$ cat src/rtl/ex_operand_stage.sv
// Execute-stage operand register: resolves forwarding or hazard stalls and hands signed operands downstream.
// Define EX_OPERAND_FORWARD_EN to forward from EX/MEM and MEM/WB; otherwise RAW hazards stall the input.
module ex_operand_stage (
    input  logic               clk,
    input  logic               rst,
    input  logic               in_valid,
    output logic               in_ready,
    input  logic [4:0]         rs1_addr,
    input  logic [4:0]         rs2_addr,
    input  logic [4:0]         rd_addr,
    input  logic [63:0]        rs1_data,
    input  logic [63:0]        rs2_data,
    input  logic [63:0]        imm,
    input  logic               use_imm,
    input  logic [3:0]         alu_op,
    input  logic               exm_valid,
    input  logic               exm_wen,
    input  logic [4:0]         exm_rd,
    input  logic [63:0]        exm_result,
    input  logic               mwb_valid,
    input  logic               mwb_wen,
    input  logic [4:0]         mwb_rd,
    input  logic [63:0]        mwb_result,
    input  logic               flush,
    output logic               out_valid,
    input  logic               out_ready,
    output logic signed [63:0] out_a,
    output logic signed [63:0] out_b,
    output logic [4:0]         out_rd,
    output logic [3:0]         out_op,
    output logic               hazard_stall,
    output logic [15:0]        stall_cycles
);

    // x0 is hardwired to zero, so it never matches a pending writeback
    function automatic logic wb_match(input logic v, input logic w,
                                      input logic [4:0] rd, input logic [4:0] src);
        return v && w && (rd != 5'd0) && (rd == src);
    endfunction

    logic        rs1_exm_s;
    logic        rs1_mwb_s;
    logic        rs2_exm_s;
    logic        rs2_mwb_s;
    logic [63:0] opa_s;
    logic [63:0] opb_s;
    logic        hazard_s;
    logic        accept_s;

    assign rs1_exm_s = wb_match(exm_valid, exm_wen, exm_rd, rs1_addr);
    assign rs1_mwb_s = wb_match(mwb_valid, mwb_wen, mwb_rd, rs1_addr);
    assign rs2_exm_s = wb_match(exm_valid, exm_wen, exm_rd, rs2_addr);
    assign rs2_mwb_s = wb_match(mwb_valid, mwb_wen, mwb_rd, rs2_addr);

`ifdef EX_OPERAND_FORWARD_EN
    // Operand selection with EX/MEM taking priority over the older MEM/WB result
    always_comb begin
        opa_s    = rs1_data;
        opb_s    = rs2_data;
        hazard_s = 1'b0;
        if (rs1_exm_s) begin
            opa_s = exm_result;
        end else if (rs1_mwb_s) begin
            opa_s = mwb_result;
        end else begin
            opa_s = rs1_data;
        end
        if (use_imm) begin
            opb_s = imm;
        end else if (rs2_exm_s) begin
            opb_s = exm_result;
        end else if (rs2_mwb_s) begin
            opb_s = mwb_result;
        end else begin
            opb_s = rs2_data;
        end
    end
`else
    // Register-file operands only; any pending write to a used source holds the input
    always_comb begin
        opa_s    = rs1_data;
        opb_s    = rs2_data;
        hazard_s = 1'b0;
        if (use_imm) begin
            opb_s    = imm;
            hazard_s = in_valid && (rs1_exm_s || rs1_mwb_s);
        end else begin
            opb_s    = rs2_data;
            hazard_s = in_valid && (rs1_exm_s || rs1_mwb_s || rs2_exm_s || rs2_mwb_s);
        end
    end
`endif

    assign hazard_stall = hazard_s;
    assign in_ready     = (!out_valid || out_ready) && !hazard_s && !flush;
    assign accept_s     = in_valid && in_ready;

    // Output register: reset, then flush, then capture, then drain on downstream ready
    always_ff @(posedge clk) begin
        if (rst) begin
            out_valid <= 1'b0;
            out_a     <= 64'sd0;
            out_b     <= 64'sd0;
            out_rd    <= 5'd0;
            out_op    <= 4'd0;
        end else if (flush) begin
            out_valid <= 1'b0;
        end else if (accept_s) begin
            out_valid <= 1'b1;
            out_a     <= opa_s;
            out_b     <= opb_s;
            out_rd    <= rd_addr;
            out_op    <= alu_op;
        end else if (out_ready) begin
            out_valid <= 1'b0;
        end else begin
            out_valid <= out_valid;
        end
    end

    // Saturating count of cycles where upstream offered data but was refused
    always_ff @(posedge clk) begin
        if (rst) begin
            stall_cycles <= 16'd0;
        end else if (in_valid && !in_ready && (stall_cycles != 16'hFFFF)) begin
            stall_cycles <= stall_cycles + 16'd1;
        end else begin
            stall_cycles <= stall_cycles;
        end
    end

endmodule
$ cat config.mk
export PLATFORM = ihp-sg13g2
export DESIGN_NAME = ex_operand_stage
export DESIGN_NICKNAME = d
export VERILOG_FILES = /design/src/rtl/ex_operand_stage.sv
export SDC_FILE = /design/constraint.sdc
export NUM_CORES = 1
export LEC_CHECK = 0
export BUFFER_PORTS_ARGS = -buffer_cell sg13g2_buf_2
export CAP_MARGIN = 30
export CORE_MARGIN = 24
export CORE_UTILIZATION = 45
export DETAILED_ROUTE_END_ITERATION = 10
export PLACE_DENSITY = 0.8
export SYNTH_ARGS = -nofsm -noshare
export SYNTH_HDL_FRONTEND = slang
export SYNTH_SLANG_ARGS = --single-unit
$ cat constraint.sdc
create_clock -name clk -period 1.6 [get_ports clk]
set_input_delay 0.08 -clock clk [delete_from_list [all_inputs] [get_ports clk]]
set_output_delay 0.08 -clock clk [all_outputs]
set_load 0.05 [all_outputs]
==> metrics, run 1 <==
status complete, but fails checks; Site Rows 46; Cell Pwr Density 502.7 nW/µm²; commonest non-fill, non-tap cell in the layout buf_2; CTS H-tree depth 5; First-pass DRT Iterations 5; CTS Buffer Depth 3; synth warn 1; worst endpoint required time 1850 ps; Crit Path Max Fanout 8; Clk pin slew, worst setup/hold paths 30 ps; Setup TNS 0 ps; cell area after layout 22770 µm²; Die X 227.1 µm; Synth Area per Inst 17.39 µm²; TritonCTS clock tree built; Slew @ Worst Pin 252.2 ps; Inst Count DP 1413; max-fanout violation count 1; post-synthesis compound-gate area fraction 5.944%; critical path startpoint category register; fmax 0.6696 GHz; worst vdd ir 19.55 mV; Final setup viols 0; post-route DRC violation count 0; Routed WL 48180 µm; Cells after Synth 830; Max-cap violations 0; Layout Area Growth over Synthesis 57.75%; vias in the first global route 8614; TAP cells 0; Ports 515; RSZ-0062 raised after global routing no; Fin Clk Skew 6.673 ps; Post-Syn Area 14440 µm²; number of nets in the layout 1955; ant diodes 0; Slew HR 89.94%; LEAKAGE 728.9 nW; wire per inst 30.11 µm; share of cells above drive strength 1 29.88%; most frequent cells in the layout 401 x buf_2, 154 x dfrbpq_1, 154 x tiehi; simple-gate share of the synthesized area 23.78%; Clock Latency Late Sink 360 ps; Vias 8611; Tcrit/Tclk final 93.34%; CP arrival 1740 ps; vias per cell 5.382; Initial Utilization 46.37%; worst hold path type input pin to register; Synth top area share 52.26%; dpl cell area 19080 µm²; core area 31130 µm²; Clock Sink Count 154; first-pass GRT wire length 68490 µm; port buffer count 386; post-route ant nets 0; die area 51580 µm²; chip height 227.1 µm; gr ovfl total 0; top cells by area, synth dfrbpq_1 52%, mux2_1 9.0%, nand2_1 7.6%; final hold viol count 0; failing checks fanout limit; CP Class register to register; WHS 16.03 ps; Fillers 1333; leading area contributor after synthesis dfrbpq_1; GPL Wtd Cong 0.6309; root buf cell buf_8; xor/xnor share of the synthesized area 2.011%; Max Slew Vio Count 0; GRT Util Overall 11.95%; mux contribution to synthesized area 9.049%; synth unique cells 32; largest net degree at the start of global routing 17; cts bufs inserted 49; HPWL Detailed 34750 µm; initial antenna violation count 0; Yosys reg bits 154; Finished Core Util 73.16%; Worst setup EP type register; register area share after synthesis 52.26%; largest family of logic cells by synthesized area simple AND/OR/NAND/NOR gates; Tmin final 1493 ps; Final Non-Filler Cells 1600; DRT iter0 DRCs 652
==> registers in the layout (all words and copies together), names as in the netlist <==
register,count
out_b,64
out_valid,1
stall_cycles,16
out_op,4
out_a,64
out_rd,5
==> path summary, 6_finish.rpt <==
kind                     startpoint  slack [ps]                      to  cells after the start
max          out_valid$_SDFFE_PP0P_         110  out_valid$_SDFFE_PP0P_                      8
min                    rs2_data[39]          20  out_b[39]$_SDFFE_PP0P_                      4
max reg2reg  out_valid$_SDFFE_PP0P_         110  out_valid$_SDFFE_PP0P_                      8
min reg2reg   out_a[1]$_SDFFE_PP0P_         300   out_a[1]$_SDFFE_PP0P_                      2
==> per-stage QoR <==
| step | total power, mW | setup WS [ps] |
|---|---|---|
| finish | 11.45 | 106.6 |
| global route | 11.76 | 21.54 |
| CTS | 11.40 | 77.24 |
| detailed placement | 6.869 | -20.19 |
| global placement | 6.841 | 47.64 |
| floorplan | 6.388 | 124.9 |
==> critical path, stage by stage, from the launching register on <==
cell and delay, ps:
dfrbpq_1 180, nor2b_1 90, or2_2 180, nor4_2 190, buf_8 140, buf_4 110
nor2_1 40, nor3_1 70, dlygate4sd3_1 380
==> final cells by class <==
type	count	area, µm²	share of cell area, %
clock buffers	49	1504	6.605
clock inverters	6	32.66	0.1434
inverters	9	48.99	0.2151
multi-input cells	605	5890	25.86
flip-flops and latches	154	7544	33.13
tie cells	154	1118	4.908
repair buffers	623	6637	29.14
==> Yosys cell counts <==
cell	n
a21oi_1	80
nor4_1	2
or3_1	5
nor2b_1	6
nand3b_1	2
tiehi	1
nor2_1	148
mux2_1	72
buf_8	27
or2_1	1
buf_2	3
nor3_2	8
buf_4	3
inv_1	9
and4_1	1
nor3_1	67
a22oi_1	1
nand4_1	7
dfrbpq_1	154
nand2b_1	1
a221oi_1	1
nand3_1	6
buf_16	1
and2_1	8
or4_1	2
nand2_1	152
xnor2_1	3
xor2_1	17
buf_1	27
nor4_2	4
o21ai_1	9
a21o_1	2
==> per-layer routing <==
metal   wire length [µm]  track usage (%)  part of all wire [%]
Metal5                37                0                 0.077
Metal4              2614           0.4599                   5.4
Metal3             20170            17.86                    42
Metal2             25360            30.94                    53
==> kinds of logic (layout without fill, tap and decap cells) <==
kind of cell	after synthesis	in the layout
buf+inv	70	687
mux	72	72
other cells	1	154
simple gates	420	420
flops	154	154
compound gates	93	93
xor+xnor	20	20
==> repair_timing <==
item | 4_1_cts | 5_1_grt
setup buffers | 0 | 1
gates resized for setup | 0 | 2
hold buffers | 128 | 3
endpoints found under the hold margin | 103 | 3
endpoints found under the setup margin | 0 | 1
==> report_power, final <==
part | switching (mW) | internal [mW]
clock | 1.37 | 2.97
combinational | 0.884 | 0.695
sequential | 0.0687 | 5.46
total | 2.32 | 9.13
No activity file was read; power rests on OpenSTA's default activity.
==> run 2, diff against run 1 <==
CORE_UTILIZATION = 30   (was 45)
PLACE_DENSITY = 0.56   (was 0.8)
==> run 2 against run 1 <==
Net effect: the flow still finishes with violations (fanout limit); critical path type unchanged; setup slack better by 31 ps; worst hold slack better by 10 ps; fmax up 2.1%; largest cell class unchanged; critical endpoint unchanged; cell count up 2.4%; highest routed layer is now Metal4.
==> metrics, run 2 (synthesis results as in run 1) <==
status complete, but fails checks (unchanged); failing checks fanout limit (unchanged); Clk network pwr share 37.8% (was 37.9%); worst hold path type input pin to register (unchanged); post-route ant nets 0 (unchanged); Setup TNS 0 ps (unchanged); Slew HR 89.91% (was 89.94%); TAP cells 0 (unchanged); GPL Wtd Cong 0.6233 (was 0.6309); worst endpoint required time 1840 ps (was 1850 ps); max-fanout violation count 1 (unchanged); switching portion of total power 19.90% (was 20.26%); dpl cell area 19160 µm² (was 19080 µm²); Final setup viols 0 (unchanged); cts bufs inserted 49 (unchanged); Clock Latency Late Sink 370 ps (was 360 ps); most frequent cells in the layout 404 x buf_2, 165 x dlygate4sd3_1, 154 x dfrbpq_1, 154 x tiehi, 152 x nand2_1 (was 401 x buf_2, 154 x dfrbpq_1, 154 x tiehi); number of nets in the layout 1994 (was 1955); Clk pin slew, worst setup/hold paths 30 ps (about the same); fmax 0.6838 GHz (was 0.6696 GHz); GRT Util Overall 8.061% (was 11.95%); cell area after layout 23410 µm² (was 22770 µm²); Tcrit/Tclk final 91.40% (was 93.34%); gr ovfl total 0 (unchanged); share of cells above drive strength 1 29.59% (was 29.88%); Fin Clk Skew 17.82 ps (was 6.673 ps); HPWL Detailed 35330 µm (was 34750 µm); Net Switching 2.284 mW (was 2.319 mW); RSZ-0062 raised after global routing no (unchanged); commonest non-fill, non-tap cell in the layout buf_2 (unchanged); LEAKAGE 1672 nW (was 728.9 nW); final hold viol count 0 (unchanged); Routed WL 44840 µm (was 48180 µm); DRT iter0 DRCs 323 (was 652); Finished Core Util 49.53% (was 73.16%); Slew @ Worst Pin 252.9 ps (was 252.2 ps); worst vdd ir 19.32 mV (was 19.55 mV); Overall Power 11.48 mW (was 11.45 mW); Final Non-Filler Cells 1639 (was 1600); Initial Utilization 30.55% (was 46.37%); Ports 515 (unchanged); Internal 9.192 mW (was 9.128 mW); first-pass GRT wire length 65530 µm (was 68490 µm); Layout Area Growth over Synthesis 62.15% (was 57.75%); die area 71490 µm² (was 51580 µm²); Site Rows 57 (was 46); root buf cell buf_8 (unchanged); WHS 26.23 ps (was 16.03 ps); initial antenna violation count 0 (unchanged); Clock Sink Count 154 (unchanged); chip height 267.4 µm (was 227.1 µm); Die X 267.4 µm (was 227.1 µm); CP Class register to register (unchanged); Crit Path Max Fanout 8 (unchanged); CTS Buffer Depth 3 (unchanged); Inst Count DP 1418 (was 1413); Max-cap violations 0 (unchanged); CP arrival 1710 ps (was 1740 ps); wire per inst 27.36 µm (was 30.11 µm); vias per cell 4.908 (was 5.382); Cell Pwr Density 490.3 nW/µm² (was 502.7 nW/µm²); ant diodes 0 (unchanged); TritonCTS clock tree built (unchanged); combinational power share 14.0% (was 13.8%); vias in the first global route 8788 (was 8614); core area 47260 µm² (was 31130 µm²); First-pass DRT Iterations 4 (was 5); critical path startpoint category register (unchanged); Worst setup EP type register (unchanged); Final WS setup 137.6 ps (was 106.6 ps); largest registers out_a: 64 flops, out_b: 64 flops, stall_cycles: 16 flops (unchanged); Fillers 2718 (was 1333); dpl ws -116.2 ps (was -20.19 ps); Vias 8044 (was 8611); post-route DRC violation count 0 (unchanged); CTS H-tree depth 5 (unchanged); port buffer count 386 (unchanged); largest net degree at the start of global routing 17 (unchanged); Max Slew Vio Count 0 (unchanged); Tmin final 1462 ps (was 1493 ps); Seq pwr share 48.1% (was 48.3%)
-- run 2: cell type report --
class,count,area (µm²),share of cell area [%]
flip-flops and latches,154,7544,32.23
repair buffers,662,7272,31.06
multi-input cells,605,5890,25.16
clock buffers,49,1504,6.425
tie cells,154,1118,4.774
inverters,9,48.99,0.2093
clock inverters,6,32.66,0.1395
-- run 2: path summary, 6_finish.rpt --
path                                from                endpoint  slack [ps]  cells past startpoint
hold / removal              rs2_data[44]  out_b[44]$_SDFFE_PP0P_          30                      4
setup / recovery  out_valid$_SDFFE_PP0P_  out_valid$_SDFFE_PP0P_         140                      8
hold reg to reg   out_a[28]$_SDFFE_PP0P_  out_a[28]$_SDFFE_PP0P_         290                      2
setup reg to reg  out_valid$_SDFFE_PP0P_  out_valid$_SDFFE_PP0P_         140                      8
-- run 2: metal layers --
| metal | track usage (%) | wire [µm] | part of all wire [%] |
|---|---|---|---|
| Metal2 | 19.07 | 23310 | 52 |
| Metal3 | 13.56 | 20750 | 46 |
| Metal4 | 0.1613 | 790 | 1.8 |
| Metal5 | 0 | 0 | 0 |
-- run 2: critical path: stages (launching register included) --
cell and delay [ps]:
dfrbpq_1 180, nor2b_1 90, or2_2 180, nor4_2 140, buf_4 140, buf_8 80
nor2_1 40, nor3_1 100, dlygate4sd3_1 390
-- run 2: power by group through the flow --
stage	logic [mW]	clock network, mW	registers, mW
floorplan	0.510	0	5.88
global placement	1.32	0	5.56
detailed placement	1.32	0	5.57
CTS	1.60	4.45	5.52
global route	1.73	4.63	5.53
finish	1.61	4.34	5.52
-- run 2: timing repair --
item | CTS | global route
hold buffers | 164 | 1
endpoints found under the hold margin | 121 | 3
gates resized for setup | 0 | 2
setup buffers | 0 | 1
setup endpoints to repair | 0 | 1
==> run 3, diff against run 2 <==
==> constraint.sdc (replaced) <==
create_clock -name clk -period 1.6 [get_ports clk]
set_input_delay 0 -clock clk [delete_from_list [all_inputs] [get_ports clk]]
set_output_delay 0 -clock clk [all_outputs]
set_load 0.1 [all_outputs]
==> run 3 against run 2 <==
Net effect: the flow still finishes with violations (fanout limit); global-route usage grew 0.33 points; register-to-register slack gained 20 ps; core utilization grew 1.4 points; setup slack gained 24 ps; count of clock-buffer cells in the layout is the same; largest power group unchanged.
==> metrics, run 3 (synthesis results as in run 1) <==
Site Rows 57 (unchanged); Crit Path Max Fanout 6 (was 8); ant diodes 0 (unchanged); Vias 8337 (was 8044); TAP cells 0 (unchanged); Max Slew Vio Count 0 (unchanged); Seq pwr share 46.2% (was 48.1%); Cell Pwr Density 495.7 nW/µm² (was 490.3 nW/µm²); largest net degree at the start of global routing 17 (unchanged); First-pass DRT Iterations 5 (was 4); WL Metal3 20570 µm (was 20750 µm); Fin Clk Skew 7.482 ps (was 17.82 ps); worst r2r src stall_cycles[3]$_SDFFE_PP0P_ (was out_valid$_SDFFE_PP0P_); status complete, but fails checks (unchanged); Top Metal Used Metal4 (unchanged); port buffer count 386 (unchanged); TritonCTS clock tree built (unchanged); worst endpoint required time 1850 ps (was 1840 ps); wire per inst 27.74 µm (was 27.36 µm); post-route DRC violation count 0 (unchanged); flop-to-flop setup slack 160 ps (was 140 ps); Layout Area Growth over Synthesis 66.86% (was 62.15%); Final setup viols 0 (unchanged); Internal 9.262 mW (was 9.192 mW); Clk pin slew, worst setup/hold paths 30 ps (about the same); root buf cell buf_8 (unchanged); Metal4 WL post-DR 908 µm (was 790 µm); critical path startpoint category register (unchanged); CP Class register to register (unchanged); combinational power share 17.2% (was 14.0%); largest registers out_a: 64 flops, out_b: 64 flops, stall_cycles: 16 flops (unchanged); Clock Sink Count 154 (unchanged); LEAKAGE 1641 nW (was 1672 nW); switching portion of total power 22.42% (was 19.90%); worst hold path type input pin to register (unchanged); Die X 267.4 µm (unchanged); first-pass GRT wire length 68310 µm (was 65530 µm); Slew @ Worst Pin 300.0 ps (was 252.9 ps); initial antenna violation count 0 (unchanged); crit path from stall_cycles[3]$_SDFFE_PP0P_ (was out_valid$_SDFFE_PP0P_); max-fanout violation count 1 (unchanged); number of nets in the layout 2031 (was 1994); most frequent cells in the layout 397 x buf_2, 203 x dlygate4sd3_1, 154 x dfrbpq_1, 154 x tiehi, 152 x nand2_1 (was 404 x buf_2, 165 x dlygate4sd3_1, 154 x dfrbpq_1, 154 x tiehi, 152 x nand2_1); cts bufs inserted 49 (unchanged); Overall Power 11.94 mW (was 11.48 mW); HP Start imm[0] (was rs2_data[44]); CTS H-tree depth 5 (unchanged); Max-cap violations 0 (unchanged); Routed WL 46500 µm (was 44840 µm); Inst Count DP 1418 (unchanged); Slew HR 88.03% (was 89.91%); Worst setup EP type register (unchanged); Ports 515 (unchanged); share of cells above drive strength 1 28.64% (was 29.59%); GRT Util Overall 8.391% (was 8.061%); post-cts resize count 0 (unchanged); core area 47260 µm² (unchanged); Net Switching 2.677 mW (was 2.284 mW); GPL Wtd Cong 0.6127 (was 0.6233); CP arrival 1690 ps (was 1710 ps); failing checks fanout limit (unchanged); DRT iter0 DRCs 387 (was 323); RSZ-0062 raised after global routing no (unchanged); HPWL Detailed 35700 µm (was 35330 µm); vias in the first global route 9115 (was 8788); Clock Latency Late Sink 370 ps (about the same); worst vdd ir 11.28 mV (was 19.32 mV); fmax 0.6953 GHz (was 0.6838 GHz); chip height 267.4 µm (unchanged); final hold viol count 0 (unchanged); CTS Buffer Depth 3 (unchanged); Clk network pwr share 36.6% (was 37.8%); die area 71490 µm² (unchanged); Tmin final 1438 ps (was 1462 ps); Final Non-Filler Cells 1676 (was 1639); commonest non-fill, non-tap cell in the layout buf_2 (unchanged); vias per cell 4.974 (was 4.908); WL Metal2 25020 µm (was 23310 µm); gr ovfl total 0 (unchanged); Initial Utilization 30.55% (unchanged); post-route ant nets 0 (unchanged); Tcrit/Tclk final 89.89% (was 91.40%)
==> run 3: per-stage QoR <==
stage	area, µm²	utilization, %	worst slack (ps)	setup TNS (ps)	hold WS [ps]
global placement	19240	40.70	37.66	0	137.7
CTS	24090	50.97	143.5	0	29.66
detailed placement	19240	40.70	-28.96	-276.1	139.0
finish	24090	50.97	161.8	0	18.09
global route	24090	50.97	3.411	0	12.25
floorplan	15550	-	53.30	0	58.72
==> run 3: cell type report <==
type                            count  area, µm²
Clock inverter                      6      32.66
Inverter                            9      48.99
Clock buffer                       49       1504
Fill cell                        2716      23170
Sequential cell                   154       7544
Tie cell                          154       1118
Timing Repair Buffer              699       7947
Multi-Input combinational cell    605       5895
==> run 3: path summary, 6_finish.rpt <==
check | to | cells past startpoint
worst max-delay path | stall_cycles[4]$_SDFFE_PP0P_ | 7
worst min-delay path | out_b[0]$_SDFFE_PP0P_ | 4
worst max register to register | stall_cycles[4]$_SDFFE_PP0P_ | 7
worst min register to register | out_a[38]$_SDFFE_PP0P_ | 2
==> run 3: metal layers <==
metal,GRT usage [%],vias up
Metal5,0,-
Metal4,0.1792,0
Metal3,13.52,124
Metal2,20.60,3795
Metal1,-,4418
==> run 3: repair_timing <==
action / CTS / global route
setup buffers: 0 / 0
setup endpoints to repair: 0 / 3
endpoints found under the hold margin: 138 / 0
hold buffers: 203 / 0
==> run 3: power by group through the flow <==
stage                     logic (mW)  clock network (mW)  registers [mW]
final                           2.05                4.37            5.52
after global routing            2.18                4.64            5.53
after CTS                       2.04                4.46            5.52
after detailed placement        1.69                   0            5.57
after global placement          1.68                   0            5.56
after floorplan                0.517                   0            6.23
==> run 3: critical path, stage by stage, from the launching register on <==
cell and delay, ps:
dfrbpq_1 230, nand4_1 220, nor2_1 200, nand4_1 150
nand2_1 150, buf_1 160, nor3_1 70, mux2_1 140
